**config.mk**
```make
export PLATFORM = ihp-sg13g2
export DESIGN_NAME = serial_neg_rx
export DESIGN_NICKNAME = d
export VERILOG_FILES = /design/src/rtl/serial_neg_pkg.sv /design/src/rtl/serial_neg_bit.sv /design/src/rtl/serial_neg_rx.sv
export SDC_FILE = /design/constraint.sdc
export NUM_CORES = 1
export LEC_CHECK = 0
export ABC_AREA = 1
export CORE_MARGIN = 20
export CORE_UTILIZATION = 40
export CTS_CLUSTER_SIZE = 4
export DETAILED_ROUTE_END_ITERATION = 6
export DONT_BUFFER_PORTS = 1
export PLACE_DENSITY = 0.54
export SETUP_SLACK_MARGIN = 0.15
export SLEW_MARGIN = 20
export SYNTH_ARGS = -nofsm -noshare
export SYNTH_HDL_FRONTEND = slang
export SYNTH_SLANG_ARGS = --single-unit
```
**constraint.sdc**
```tcl
create_clock -name t_clk -period 1 [get_ports t_clk]
set_input_delay 0.25 -clock t_clk [delete_from_list [all_inputs] [get_ports t_clk]]
set_output_delay 0.25 -clock t_clk [all_outputs]
set_load 0.05 [all_outputs]
```
**src/rtl/serial_neg_pkg.sv**
```systemverilog
// Shared types and helpers for the serial negation receiver.
// Optional error counter is enabled with SERIAL_NEG_ERRCNT_EN.
package serial_neg_pkg;

    typedef enum logic {
        IDLE,
        SHIFT
    } state_e;

    localparam int DEF_WIDTH = 4;

    // Word with only the MSB set: the self-negating value.
    function automatic logic [31:0] min_pattern(input int w);
        return 32'(1) << (w - 1);
    endfunction

endpackage

```
**src/rtl/serial_neg_bit.sv**
```systemverilog
// Bit-serial negation cell: first-one / invert-rest rule.
// Shared with the serial inverter; seen1 clears at word start.
module serial_neg_bit (
    input  logic clk_i,
    input  logic rst_ni,
    input  logic en_i,
    input  logic clr_i,
    input  logic b_i,
    output logic r_o
);

    logic seen1_q;
    logic seen1_eff;

    assign seen1_eff = seen1_q & ~clr_i;
    assign r_o       = seen1_eff ? ~b_i : b_i;

    // Track whether a one has passed in the current word.
    always_ff @(posedge clk_i or negedge rst_ni) begin
        if (!rst_ni) begin
            seen1_q <= 1'b0;
        end else if (en_i) begin
            seen1_q <= seen1_eff | b_i;
        end
    end

endmodule

```
**src/rtl/serial_neg_rx.sv**
```systemverilog
// Serial negated-word receiver: frames LSB-first bits, recovers operand.
// Define SERIAL_NEG_ERRCNT_EN to add the saturating err_cnt output.
module serial_neg_rx
    import serial_neg_pkg::*;
#(
    parameter int WIDTH = DEF_WIDTH,
    parameter int CNT_W = $clog2(WIDTH + 1)
) (
    input  logic             t_clk,
    input  logic             r_n,
    input  logic             y_in,
    input  logic             bit_en,
    input  logic             frame,
    output logic [WIDTH-1:0] neg_out,
    output logic [WIDTH-1:0] data_out,
    output logic             out_valid,
    output logic             is_min,
`ifdef SERIAL_NEG_ERRCNT_EN
    output logic [7:0]       err_cnt,
`endif
    output logic             frame_err
);

    localparam logic [WIDTH-1:0] MIN_W = WIDTH'(min_pattern(WIDTH));

    state_e             state_q, state_d;
    logic [CNT_W-1:0]   cnt_q, cnt_d;
    logic [WIDTH-1:0]   neg_sh_q, neg_sh_d;
    logic [WIDTH-1:0]   dat_sh_q, dat_sh_d;
    logic [WIDTH:0]     neg_cat, dat_cat;
    logic [WIDTH-1:0]   neg_out_q, data_out_q;
    logic               out_valid_q, is_min_q, frame_err_q;
    logic               take, done, err, r_bit;

    serial_neg_bit u_bit (
        .clk_i  (t_clk),
        .rst_ni (r_n),
        .en_i   (take),
        .clr_i  (frame),
        .b_i    (y_in),
        .r_o    (r_bit)
    );

    // New bit enters at the MSB; after WIDTH bits bit 0 sits at the LSB.
    assign neg_cat  = {y_in, neg_sh_q};
    assign dat_cat  = {r_bit, dat_sh_q};
    assign neg_sh_d = neg_cat[WIDTH:1];
    assign dat_sh_d = dat_cat[WIDTH:1];

    // Next-state, bit count and completion/abort decode.
    always_comb begin
        state_d = state_q;
        cnt_d   = cnt_q;
        take    = 1'b0;
        done    = 1'b0;
        err     = 1'b0;
        unique case (state_q)
            IDLE: begin
                if (bit_en && frame) begin
                    take = 1'b1;
                    if (WIDTH == 1) begin
                        done  = 1'b1;
                        cnt_d = '0;
                    end else begin
                        cnt_d   = CNT_W'(1);
                        state_d = SHIFT;
                    end
                end
            end
            SHIFT: begin
                if (bit_en) begin
                    take = 1'b1;
                    if (frame) begin
                        err   = 1'b1;
                        cnt_d = CNT_W'(1);
                    end else if (cnt_q == CNT_W'(WIDTH - 1)) begin
                        done    = 1'b1;
                        cnt_d   = '0;
                        state_d = IDLE;
                    end else begin
                        cnt_d = cnt_q + CNT_W'(1);
                    end
                end
            end
        endcase
    end

    // State, counter and shift registers.
    always_ff @(posedge t_clk or negedge r_n) begin
        if (!r_n) begin
            state_q  <= IDLE;
            cnt_q    <= '0;
            neg_sh_q <= '0;
            dat_sh_q <= '0;
        end else begin
            state_q <= state_d;
            cnt_q   <= cnt_d;
            if (take) begin
                neg_sh_q <= neg_sh_d;
                dat_sh_q <= dat_sh_d;
            end
        end
    end

    // Output words hold between completions; strobes last one cycle.
    always_ff @(posedge t_clk or negedge r_n) begin
        if (!r_n) begin
            neg_out_q   <= '0;
            data_out_q  <= '0;
            is_min_q    <= 1'b0;
            out_valid_q <= 1'b0;
            frame_err_q <= 1'b0;
        end else begin
            out_valid_q <= done;
            frame_err_q <= err;
            if (done) begin
                neg_out_q  <= neg_sh_d;
                data_out_q <= dat_sh_d;
                is_min_q   <= (neg_sh_d == MIN_W);
            end
        end
    end

`ifdef SERIAL_NEG_ERRCNT_EN
    logic [7:0] err_cnt_q;

    // Saturating count of aborted words.
    always_ff @(posedge t_clk or negedge r_n) begin
        if (!r_n) begin
            err_cnt_q <= '0;
        end else if (err && err_cnt_q != 8'hFF) begin
            err_cnt_q <= err_cnt_q + 8'd1;
        end
    end

    assign err_cnt = err_cnt_q;
`endif

    assign neg_out   = neg_out_q;
    assign data_out  = data_out_q;
    assign out_valid = out_valid_q;
    assign is_min    = is_min_q;
    assign frame_err = frame_err_q;

endmodule

```
## Word level (Yosys, flattened, before mapping)

Index checks and enable logic that the tools add are counted.

| storage, ports and cells | value |
|---|---|
| bits in registers | 24 |
| output and inout bits | 11 |
| bits of input ports | 5 |

| cells by class | value |
|---|---|
| equality and inequality tests | 4 |
| reduce and logical (&&, ||, !) cells | 2 |
| add/sub/neg operators | 1 |
| multiplexer cells | 20 |
| bitwise operators | 5 |

Operators with widths:

| cell | count |
|---|---|
| 1-bit two-way mux | 13 |
| 3-bit two-way mux | 4 |
| 3-bit case mux with 2 select lines | 1 |
| 4-bit equality test, second input constant | 1 |
| 2-bit != test, second input constant | 2 |
| 1-bit case mux with 2 select lines | 2 |
| 3-bit by 1-bit adder with 3-bit output, second input constant | 1 |
| 3-bit by 2-bit equality test with 1-bit output, second input constant | 1 |
| 1-bit NOT | 3 |
| 2-bit AND reduction | 1 |
| 1-bit bitwise AND | 1 |
| 1-bit logical AND | 1 |
| 1-bit bitwise OR | 1 |

## Longest topological paths before layout

Gate-level depths: netlist of run 1.

| logic depth | value |
|---|---|
| word-level depth | 5 |
| gate-level depth with buffers | 6 |
| gate-level depth less buffers | 6 |

## Modules after synthesis

A second synthesis of run 1 with hierarchy kept.

| second synthesis, totals | value |
|---|---|
| cell total of the unflattened synthesis | 97 |
| area total of the unflattened synthesis | 1700.1 µm² |

Modules (own cells, without submodules):

| module | sequential area each (µm²) | times used | area an instance (µm²) | cells each |
|---|---|---|---|---|
| serial_neg_rx | 1028.8 | 1 | 1567.6 | 88 |
| serial_neg_bit | 49.0 | 1 | 132.5 | 9 |

## Least setup slack after synthesis of run 1

Ideal clock, no wire load.

| timing | value |
|---|---|
| path type | input to register |
| from | input frame |
| to | register is_min_q, in the netlist is_min |
| arrival time | 0.616 ns |
| cell stages on the path | 6 |
| buffers on the path | 1 |
| setup slack | 0.266 ns |
| cell sequence | inv_2 -> nand2_1 -> nor3_2 -> buf_8 -> nand2_2 -> nand2_2 |

| on the way | value |
|---|---|
| word-level cells in the longest chain between the ends | 3 |

Ends and longest elaborated chain:

| what | line | RTL |
|---|---|---|
| start, declared | serial_neg_rx.sv:13 | `input logic frame,` |
| 1-bit two-way mux | serial_neg_rx.sv:73 | `if (frame) begin` |
| 1-bit two-way mux | serial_neg_rx.sv:71 | `if (bit_en) begin` |
| 1-bit two-way mux | serial_neg_rx.sv:57 | `unique case (state_q)` |
| net done | serial_neg_rx.sv:33 | `logic take, done, err, r_bit;` |
| end signal, assigned | serial_neg_rx.sv:119 | `is_min_q <= (neg_sh_d == MIN_W);` |
| end, declared | serial_neg_rx.sv:32 | `logic out_valid_q, is_min_q, frame_err_q;` |

The timed path passes the listed nets, and every way through them passes these cells.
A chain may end at the register's enable or synchronous reset.

## Final worst setup path of run 1

| timing | value |
|---|---|
| from | register is_min_q, in the netlist is_min |
| to | output is_min |

RTL lines:

| what | line | RTL |
|---|---|---|
| end, declared | serial_neg_rx.sv:17 | `output logic is_min,` |

No word-level cell between the ends.

==> results of run 1 <==
==> report_power, final <==
group | internal, mW | switching, mW
Clock | 0.106 | 0.190
Sequential | 1.60 | 0.411
Combinational | 0.141 | 0.175
Total | 1.85 | 0.775
==> kinds of logic after synthesis <==
group,Yosys count,share of synthesized area [%]
buffers and inverters,9,5.383
AND/OR/NAND/NOR,59,28.47
AO/OA/AOI/OAI,9,4.658
flip-flops,22,61.49
==> final cells by class <==
type                    count  area [sq um]  share of cell area, %
multi-input cells          68         584.2                  32.01
flip-flops and latches     22          1081                  59.24
inverters                   7         47.17                  2.584
repair buffers              5         56.25                  3.082
clock buffers               5         45.36                  2.485
clock inverters             2         10.89                 0.5964
==> routing by layer <==
| metal | up-vias | share of wire, % | track usage (%) |
|---|---|---|---|
| Metal1 | 342 | - | - |
| Metal2 | 292 | 54 | 9.271 |
| Metal3 | 4 | 45 | 5.497 |
| Metal4 | 0 | 0.78 | 0 |
| Metal5 | - | 0 | 0 |
==> flip-flops by register name, indices dropped and copies added, names as in the netlist <==
register       flops
state_q            1
data_out           4
cnt_q              3
dat_sh_q           3
out_valid          1
neg_sh_q           3
u_bit.seen1_q      1
is_min             1
frame_err          1
neg_out            4
==> through the flow <==
| step | utilization [%] | std cells | hold WS [ps] | setup slack [ps] | power [mW] |
|---|---|---|---|---|---|
| after global placement | 43.80 | 102 | 267.9 | 121.2 | 2.346 |
| after CTS | 45.44 | 109 | 139.4 | 158.1 | 2.642 |
| after global routing | 45.89 | 109 | 119.0 | 148.9 | 2.750 |
| after floorplan | - | 99 | 250.3 | 266.3 | 2.263 |
| after detailed placement | 43.80 | 102 | 266.1 | 121.4 | 2.347 |
| final | 45.89 | 109 | 141.4 | 203.0 | 2.627 |
==> what timing repair did <==
| item | CTS | global route |
|---|---|---|
| endpoints found under the hold margin | 0 | 0 |
| setup buffers | 0 | 0 |
| endpoints found under the setup margin | 11 | 16 |
| gates resized for setup | 4 | 6 |
| cloned | 0 | 0 |
==> cell usage in the layout (no fill, tap or decap), drive strengths merged <==
| master | count |
|---|---|
| nand3b | 1 |
| a21oi | 5 |
| nand3 | 1 |
| o21ai | 4 |
| nor2 | 5 |
| buf | 10 |
| nor3 | 2 |
| inv | 9 |
| dfrbpq | 22 |
| nor2b | 1 |
| nand2 | 49 |
==> worst paths after layout <==
check	end	slack, ps	cells after the start	from
max	is_min	200	0	is_min
min	cnt_q[1]	140	0	r_n
max reg2reg	data_out[3]	210	5	state_q
min reg2reg	cnt_q[2]	280	2	cnt_q[2]
max in group asynchronous	data_out[1]	820	0	r_n
min in group t_clk	neg_out[3]	150	2	y_in
==> summary.txt, run 1 <==
YOSYS
--------------------------------------------------------------------------------------
Cell type with the largest total area after synthesis                     sg13g2_dfrbpq_1
Synthesized instance count                                                          99
Post-Synthesis Net Count                                                           104
Most repeated cell in the gate-level netlist after synthesis              sg13g2_nand2_1
Share of the synthesized area in the top cell type                              61.49%
Sequential cell area fraction in the yosys report                               61.49%
Cell types with the largest area share after synthesis                    sg13g2_dfrbpq_1 (61%), sg13g2_nand2_1 (14%), sg13g2_nand2_2 (8.7%)
Avg Synthesized Cell Area                                                  17.70 sq um
Most used DFF post-synth                                                  sg13g2_dfrbpq_1
Number of synthesized register bits                                                 22
Number of distinct standard cells referenced by the synthesized netlist             15
Syn Std Cell Area                                                           1753 sq um
Warnings from Yosys                                                                  1
Most numerous cell types in the synthesized netlist                       sg13g2_nand2_1 (35), sg13g2_dfrbpq_1 (22), sg13g2_nand2_2 (14)

WORST SETUP PATH
--------------------------------------------------------------------------------------
Type of origin of the critical path                                          flip-flop
Worst setup path category                                                 flip-flop to primary output
Crit path capture type                                                    primary output
Critical Path RT                                                                750 ps
Worst EP arrival                                                                550 ps
Maximum fanout along the worst path                                                  2

POWER
--------------------------------------------------------------------------------------
Power density normalized to cell area                                     1439 nW/um^2
Maximum resistive drop on vdd                                                 14.66 mV
Total leakage power                                                           143.2 nW

PLACED DESIGN
--------------------------------------------------------------------------------------
Standard cell area after detailed placement                                 1742 sq um
Routability Congestion                                                          0.4578
DP Wirelength                                                                  1828 um
PortBufs                                                                             0

GLOBAL ROUTE
--------------------------------------------------------------------------------------
Number of antenna violations at the first check in global routing                    0
All-Layer GR Usage                                                              3.572%
GRT overflow                                                                         0
Maximum number of pins on one net before global-route repair                        23
Number of global-route vias before repair                                          652
Global-route wire length before repair                                         4125 um

ROUTE
--------------------------------------------------------------------------------------
Starting DRC count in detailed routing                                              33
Metal4 routed wirelength                                                         20 um
DRC violation count after routing                                                    0
Remaining antenna violation count after routing                                      0
Total vias in the final route                                                      638
DR WL Metal3                                                                   1168 um
Detail-routed net length per standard cell                                    23.58 um
Mean number of vias per cell                                                     5.853
Metal2 wire length                                                             1381 um
Number of optimization iterations in the first detailed-route pass                   4
Final wirelength                                                               2570 um

CLOCK TREE
--------------------------------------------------------------------------------------
Clock tree sinks                                                                    22
TritonCTS Buffers                                                                    5
Clk slew on worst S/H paths                                                      70 ps
CTS tree                                                                          done
Maximum clock path buffer count                                                      2
Hold buffer count at cts                                                             0
Skew-Pair Late Insertion Delay                                                  200 ps
CTS HTree Levels                                                                     2
CTS root buffer                                                           sg13g2_buf_2

TIMING
--------------------------------------------------------------------------------------
Achievable clock frequency                                                    1255 MHz
Least-Margin Pin Slew                                                         245.0 ps
Number of pins with negative max-slew slack in the final report                      0
Pins over their fanout limit                                                         0
Number of hold-slack violations in the final timing report                           0
Shortest period the worst path allows                                         797.0 ps
RSZ-0062 raised after global routing                                              true
Share of the clock period used by the worst path after layout                   79.70%
Final setup skew                                                              11.62 ps
Total negative slack for setup checks                                             0 ps
Final count of negative-setup-slack endpoints                                        0
Worst max-slew margin expressed relative to the limit                           90.23%

FINISH
--------------------------------------------------------------------------------------
Ant. Diodes                                                                          0
Number of inserted filler cells in the final layout                                233
Share of cells above drive strength 1                                           28.44%
Final non-filler cell area                                                  1825 sq um
Final net count                                                                    114
Area growth from synthesis to layout                                            4.141%

FLOORPLAN
--------------------------------------------------------------------------------------
Starting density of the core                                                    44.07%
Die area                                                                   11280 sq um
Core ar.                                                                    3977 sq um
I/O pin count                                                                       16
Placement Rows                                                                      16
Tap cell count                                                                       0
Die X                                                                         106.2 um
Die Y                                                                         106.2 um

FLOW RUN
--------------------------------------------------------------------------------------
Max-cap violation count                                                              0

OUTCOME
--------------------------------------------------------------------------------------
Outcome                                                                   finished clean

WORST HOLD PATH
--------------------------------------------------------------------------------------
Hold Path Class                                                           input pin to asynchronous set/reset pin

No activity file was read; power rests on OpenSTA's default activity.
==> run 2: changes to the inputs <==
Settings changed: ABC_AREA 1 to 0.
Clock period 1 ns to 0.8 ns, I/O delays scaled along.
==> summary.txt, run 2 <==
GLOBAL ROUTE
--------------------------------------------------------------------------------------
Busiest metal layer after global routing                                        Metal2
Global routing usage on Metal4                                                      0%   unchanged
Number of antenna violations at the first check in global routing                    0   unchanged
Maximum number of pins on one net before global-route repair                        23   unchanged
Global-route wire length before repair                                         3931 um   -4.7%
All-Layer GR Usage                                                              3.496%   -0.076 points
GRT overflow                                                                         0   unchanged
Global Route Metal3 Usage                                                       6.250%   +0.75 points
Number of global-route vias before repair                                          614   -5.8%
Metal2 routing resource usage after global routing                              7.925%   -1.3 points

PLACED DESIGN
--------------------------------------------------------------------------------------
Standard cell area after detailed placement                                 1760 sq um   +1.0%
DP Wirelength                                                                  1699 um   -7.0%
PortBufs                                                                             0   unchanged
Worst setup slack after placement                                            -47.35 ps   -168.7 ps
Routability Congestion                                                          0.4930   +7.7%

TIMING
--------------------------------------------------------------------------------------
Least-Margin Pin Slew                                                         132.2 ps   -112.8 ps
Number of pins with negative max-slew slack in the final report                      0   unchanged
Share of the clock period used by the worst path after layout                   108.7%
Pins over their fanout limit                                                         0   unchanged
Final hold slack                                                              93.12 ps   -48.27 ps
Shortest period the worst path allows                                         869.5 ps
RSZ-0062 raised after global routing                                              true
Achievable clock frequency                                                    1150 MHz
Final setup skew                                                              15.22 ps   +3.602 ps
Final count of negative-setup-slack endpoints                                       18   +18
Worst max-slew margin expressed relative to the limit                           94.73%   +4.5 points
Worst setup margin                                                           -69.46 ps   -272.4 ps
Number of hold-slack violations in the final timing report                           0   unchanged

YOSYS
--------------------------------------------------------------------------------------
Most used DFF post-synth                                                  sg13g2_dfrbpq_1
Post-Synthesis Net Count                                                            68   -35%
Cell types with the largest area share after synthesis                    sg13g2_dfrbpq_1 (67%), sg13g2_mux2_1 (16%), sg13g2_o21ai_1 (2.2%)
Warnings from Yosys                                                                  1   unchanged
Proportion of synthesized area in mux cells                                     16.99%   +17 points
Synthesized instance count                                                          63   -36%
Most numerous cell types in the synthesized netlist                       sg13g2_dfrbpq_1 (22), sg13g2_mux2_1 (14), sg13g2_o21ai_1 (4)
Share of the synthesized area in the top cell type                              66.82%   +5.3 points
Main combinational cell family by area after synthesis                    multiplexers
Post-synthesis share of cell area spent on xor and xnor gates                  0.8999%   +0.90 points
Number of synthesized register bits                                                 22   unchanged
Synthesized-area fraction occupied by ao, oa, aoi and oai cells                 4.724%   +0.066 points
Avg Synthesized Cell Area                                                  25.60 sq um   +45%
Most repeated cell in the gate-level netlist after synthesis              sg13g2_dfrbpq_1
Area fraction in and, or, nand and nor cells after synthesis                    7.199%   -21 points
Cell type with the largest total area after synthesis                     sg13g2_dfrbpq_1
Number of distinct standard cells referenced by the synthesized netlist             21   +6
Syn Std Cell Area                                                           1613 sq um   -8.0%
Sequential cell area fraction in the yosys report                               66.82%   +5.3 points

POWER
--------------------------------------------------------------------------------------
Clk pwr share                                                                     9.8%   -1.5 points
Power density normalized to cell area                                     1831 nW/um^2   +27%
Internal power                                                                2.906 mW   +57%
Sw frac                                                                         25.45%   -4.1 points
Maximum resistive drop on vdd                                                 10.15 mV   -31%
Pwr Total                                                                     3.898 mW   +48%
Share of total power in sequential cells                                         56.8%   -20 points
Switching Power                                                              0.9921 mW   +28%
Total leakage power                                                           119.6 nW   -16%
Proportion of power drawn by combinational gates                                 33.3%   +21 points

WORST SETUP PATH
--------------------------------------------------------------------------------------
Critical Path RT                                                                880 ps   +130 ps
Worst reg2reg startpoint                                                      cnt_q[2]
Worst EP arrival                                                                950 ps   +400 ps
Internal reg-to-reg setup slack                                                 -70 ps   -280 ps
Startpoint of the most critical setup path                                    cnt_q[2]
Critical R2R Capture                                                          cnt_q[2]
End of the critical path                                                      cnt_q[2]
Type of origin of the critical path                                          flip-flop
R2r worst-path depth                                                                 8   +3
Worst setup path category                                                 flip-flop to flip-flop
Crit path capture type                                                       flip-flop
Maximum fanout along the worst path                                                  2   unchanged

CLOCK TREE
--------------------------------------------------------------------------------------
Hold buffer count at cts                                                             0   unchanged
TritonCTS Buffers                                                                    5   unchanged
CTS HTree Levels                                                                     2   unchanged
CTS tree                                                                          done
Skew-Pair Late Insertion Delay                                                  200 ps   about the same
Clock tree sinks                                                                    22   unchanged
CTS root buffer                                                           sg13g2_buf_2
Clk slew on worst S/H paths                                                      80 ps   about the same
Maximum clock path buffer count                                                      2   unchanged

FLOORPLAN
--------------------------------------------------------------------------------------
Die Y                                                                         103.5 um   -2.5%
Placement Rows                                                                      16   unchanged
Tap cell count                                                                       0   unchanged
I/O pin count                                                                       16   unchanged
Starting density of the core                                                    42.41%   -1.7 points
Die area                                                                   10710 sq um   -5.0%
Die X                                                                         103.5 um   -2.5%
Core ar.                                                                    3803 sq um   -4.4%

FINISH
--------------------------------------------------------------------------------------
Final net count                                                                    109   -4.4%
Area growth from synthesis to layout                                            31.95%
Leading cell type in the layout, fill and taps excluded                   sg13g2_buf_1
Share of cells above drive strength 1                                           40.95%   +13 points
Most frequent cells in the layout                                         sg13g2_buf_1 (19), sg13g2_mux2_1 (14), sg13g2_dfrbpq_2 (13), sg13g2_buf_2 (12), sg13g2_buf_8 (10)
Final non-filler cell area                                                  2128 sq um   +17%
Ant. Diodes                                                                          0   unchanged

WORST HOLD PATH
--------------------------------------------------------------------------------------
Hold Path Class                                                           input pin to asynchronous set/reset pin

ROUTE
--------------------------------------------------------------------------------------
Final wirelength                                                               2547 um   -0.89%
Detail-routed net length per standard cell                                    24.26 um   +2.9%
Total vias in the final route                                                      577   -9.6%
Remaining antenna violation count after routing                                      0   unchanged
DRC violation count after routing                                                    0   unchanged
Number of optimization iterations in the first detailed-route pass                   3   -1
Mean number of vias per cell                                                     5.495   -6.1%
Starting DRC count in detailed routing                                              13   -61%

OUTCOME
--------------------------------------------------------------------------------------
Violations in the final reports                                           setup timing
Outcome                                                                   complete, but fails checks

FLOW RUN
--------------------------------------------------------------------------------------
Max-cap violation count                                                              0   unchanged

## run 2: changes by cell type after synthesis, sizes merged, moves of 2 or more
cell,previous run,this run
a21oi,5,3
nor4,0,2
mux2,0,15
nor2,5,1
nand2,49,2
inv,7,4
## run 2: what timing repair did
item                       4_1_cts  5_1_grt
pin swaps                        3        1
setup endpoints to repair       31       32
resized for setup               33        5
setup buffers                    5       11
## run 2: worst max-delay path, stage by stage, from the launching register on
cell             delay, ps
sg13g2_dfrbpq_1        200
sg13g2_buf_1            60
sg13g2_buf_1            60
sg13g2_buf_1            70
sg13g2_buf_1            70
sg13g2_buf_1            70
sg13g2_buf_1            70
sg13g2_buf_1            70
sg13g2_nor2b_2          90
## run 2: cell families after synthesis
family,count (synthesis)
DFF,22
muxes,15
and+or+nand+nor,11
AOI/OAI and AO/OA,8
buffers and inverters,6
xor gates and xnor gates,1
## run 2: layer usage
layer / wire length (um) / vias to the layer above
Metal3: 1177 / 0
Metal5: 0 / -
Metal2: 1370 / 260
Metal1: - / 317
Metal4: 0 / 0
## run 2: stage by stage
| stage | util [%] | setup TNS [ps] | cells |
|---|---|---|---|
| 2_1_floorplan | - | -440.3 | 63 |
| 3_3_place_gp | 46.28 | -322.4 | 81 |
| 3_5_place_dp | 46.28 | -349.2 | 81 |
| 4_1_cts | 53.24 | -512.7 | 94 |
| 5_1_grt | 55.96 | -1829 | 105 |
| 6_report | 55.96 | -856.4 | 105 |
## run 2: how the worst min path moves through the flow
stage | start | slack, ps | to
3_3_place_gp | u_bit.seen1_q | 280 | u_bit.seen1_q
5_1_grt | r_n | 70 | neg_sh_q[3]
4_1_cts | r_n | 90 | neg_out[3]
2_1_floorplan | cnt_q[2] | 250 | cnt_q[2]
6_report | r_n | 90 | neg_out[3]
3_5_place_dp | u_bit.seen1_q | 280 | u_bit.seen1_q
## run 2: cell type report
cell class | instances | area (sq um)
flip-flops and latches | 22 | 1101
clock inverters | 2 | 10.89
clock buffers | 6 | 52.62
inverters | 4 | 23.59
fillers | 206 | 1675
repair buffers | 36 | 444.5
multi-input cells | 35 | 495.3
## run 2: power by group through the flow
stage               clock (mW)  combinational (mW)  sequential, mW
floorplan                    0               0.291            2.49
CTS                      0.400                1.25            2.21
finish                   0.384                1.30            2.21
detailed placement           0               0.903            2.16
global route             0.431                1.37            2.24
global placement             0               0.893            2.16
==> run 3: changes to the inputs <==
Clock period 0.8 ns to 0.9 ns, I/O delays scaled along.
==> summary.txt, run 3 (synthesis gave the netlist of run 2 again) <==
TIMING
---------------------------------------------------------------------------------
Achievable clock frequency                                               1122 MHz   -2.5%
Least-Margin Pin Slew                                                    242.5 ps   +110.3 ps
RSZ-0062 raised after global routing                                         true
Shortest period the worst path allows                                    891.6 ps   +22.15 ps
Final setup skew                                                         11.61 ps   -3.611 ps
Total negative slack for setup checks                                        0 ps   +856.4 ps
Final count of negative-setup-slack endpoints                                   0   -18
Number of hold-slack violations in the final timing report                      0   unchanged
Number of pins with negative max-slew slack in the final report                 0   unchanged
Worst max-slew margin expressed relative to the limit                      90.33%   -4.4 points
Pins over their fanout limit                                                    0   unchanged
Share of the clock period used by the worst path after layout              99.07%   -9.6 points

WORST SETUP PATH
---------------------------------------------------------------------------------
Critical R2R Capture                                                   neg_out[2]
Crit path capture type                                                  flip-flop
Gate family responsible for the most delay along the worst path      simple AND/OR/NAND/NOR gates
R2r worst-path depth                                                            4   -4
Delay of the slowest cell on the worst path                                220 ps   +20 ps
CP Depth                                                                        4   -4
Critical Path RT                                                           980 ps   +100 ps
Worst reg2reg startpoint                                                  state_q
CP max stage cell                                                    sg13g2_dfrbpq_2
Maximum fanout along the worst path                                             4   +2
CP Cell Sequence                                                     nand2_2 > nor4_2 > buf_2 > mux2_1
End of the critical path                                               neg_out[2]
Startpoint of the most critical setup path                                state_q
Type of origin of the critical path                                     flip-flop
Worst setup path category                                            flip-flop to flip-flop
Number of buffer and inverter instances along the worst setup path              1   -6
Worst EP arrival                                                           970 ps   +20 ps
Internal reg-to-reg setup slack                                              8 ps   +80 ps

POWER
---------------------------------------------------------------------------------
Pwr Total                                                                3.001 mW   -23%
Total leakage power                                                      133.3 nW   +11%
Power density normalized to cell area                                1642 nW/um^2   -10%
Maximum resistive drop on vdd                                            5.744 mV   -43%

FLOORPLAN
---------------------------------------------------------------------------------
Starting density of the core                                               42.41%   unchanged
Core ar.                                                               3803 sq um   unchanged
I/O pin count                                                                  16   unchanged
Die X                                                                    103.5 um   unchanged
Tap cell count                                                                  0   unchanged
Die Y                                                                    103.5 um   unchanged
Die area                                                              10710 sq um   unchanged
Placement Rows                                                                 16   unchanged

GLOBAL ROUTE
---------------------------------------------------------------------------------
Number of global-route vias before repair                                     539   -12%
Global-route wire length before repair                                    3578 um   -9.0%
Maximum number of pins on one net before global-route repair                   23   unchanged
All-Layer GR Usage                                                         3.242%   -0.25 points
Number of antenna violations at the first check in global routing               0   unchanged
GRT overflow                                                                    0   unchanged

CLOCK TREE
---------------------------------------------------------------------------------
CTS tree                                                                     done
Clk slew on worst S/H paths                                                 70 ps   about the same
Maximum clock path buffer count                                                 2   unchanged
CTS root buffer                                                      sg13g2_buf_2
Skew-Pair Late Insertion Delay                                             200 ps   about the same
Clock tree sinks                                                               22   unchanged
CTS HTree Levels                                                                2   unchanged
Hold buffer count at cts                                                        0   unchanged
TritonCTS Buffers                                                               5   unchanged

PLACED DESIGN
---------------------------------------------------------------------------------
Routability Congestion                                                     0.4950   +0.41%
DP Wirelength                                                             1583 um   -6.8%
PortBufs                                                                        0   unchanged
Number of placed instances, taps included                                      70   -14%

FLOW RUN
---------------------------------------------------------------------------------
Max-cap violation count                                                         0   unchanged

ROUTE
---------------------------------------------------------------------------------
Mean number of vias per cell                                                5.723   +4.1%
Metal4 routed wirelength                                                     0 um   unchanged
DR WL Metal3                                                              1063 um   -9.7%
Total vias in the final route                                                 475   -18%
Final wirelength                                                          2228 um   -13%
Starting DRC count in detailed routing                                         19   +6
Number of optimization iterations in the first detailed-route pass              3   unchanged
Remaining antenna violation count after routing                                 0   unchanged
Metal2 wire length                                                        1164 um   -15%
DRC violation count after routing                                               0   unchanged
Detail-routed net length per standard cell                               26.84 um   +11%

OUTCOME
---------------------------------------------------------------------------------
Outcome                                                              finished clean

FINISH
---------------------------------------------------------------------------------
Share of cells above drive strength 1                                      37.35%   -3.6 points
Area growth from synthesis to layout                                       13.27%
Ant. Diodes                                                                     0   unchanged
Final cell count without fillers                                               83   -21%
Final net count                                                                87   -20%
Most frequent cells in the layout                                    sg13g2_mux2_1 (14), sg13g2_dfrbpq_2 (13), sg13g2_buf_2 (9), sg13g2_buf_1 (9), sg13g2_dfrbpq_1 (9)
Leading cell type in the layout, fill and taps excluded              sg13g2_mux2_1

WORST HOLD PATH
---------------------------------------------------------------------------------
Hold Path Class                                                      input pin to asynchronous set/reset pin

## run 3: power by group
part | total [mW] | switching, mW | internal [mW]
Sequential | 2.24 | 0.433 | 1.81
Combinational | 0.430 | 0.154 | 0.276
Clock | 0.332 | 0.202 | 0.130
Total | 3.00 | 0.788 | 2.21
## run 3: worst min-delay path by stage
stage	from	to	slack [ps]	depth (start not counted)
6_report	r_n	neg_out[3]	120	0
4_1_cts	r_n	neg_out[3]	120	0
3_5_place_dp	cnt_q[2]	cnt_q[2]	270	1
2_1_floorplan	cnt_q[2]	cnt_q[2]	250	1
5_1_grt	r_n	neg_out[3]	90	0
3_3_place_gp	cnt_q[2]	cnt_q[2]	260	1
## run 3: cell type report
cell class	instances	area [sq um]
clock buffer	6	52.62
clock inverter	2	10.89
fill	218	1976
inverter	4	23.59
multi-input combinational	35	497.1
sequential	22	1101
timing repair buffer	14	141.5
## run 3: per-stage QoR
step                      setup WS, ps  hold WS (ps)  utilization [%]  area [sq um]
after floorplan                  44.82         253.4                -          1618
after global placement           12.58         263.4            43.89          1669
after detailed placement        -22.04         266.4            43.89          1669
after CTS                        3.468         117.6            46.66          1774
after global routing            -34.06         91.52            48.04          1827
final                            8.390         119.5            48.04          1827
## run 3: worst register-to-register path: stages, from the launching register on
cell             delay, ps
sg13g2_dfrbpq_2        220
sg13g2_nand2_2          60
sg13g2_nor4_2          190
sg13g2_buf_2           150
sg13g2_mux2_1          160
## run 3: metal layers
| layer | vias up | part of all wire (%) | global-route usage, % |
|---|---|---|---|
| Metal3 | 0 | 48 | 5.473 |
| Metal5 | - | 0 | 0 |
| Metal2 | 203 | 52 | 7.787 |
| Metal1 | 272 | - | - |
| Metal4 | 0 | 0 | 0 |
## run 3: timing repair
item                                    CTS  global route
gates resized for setup                  13             6
setup buffers                             1             4
endpoints found under the setup margin   25            21
pin swaps                                 1             1
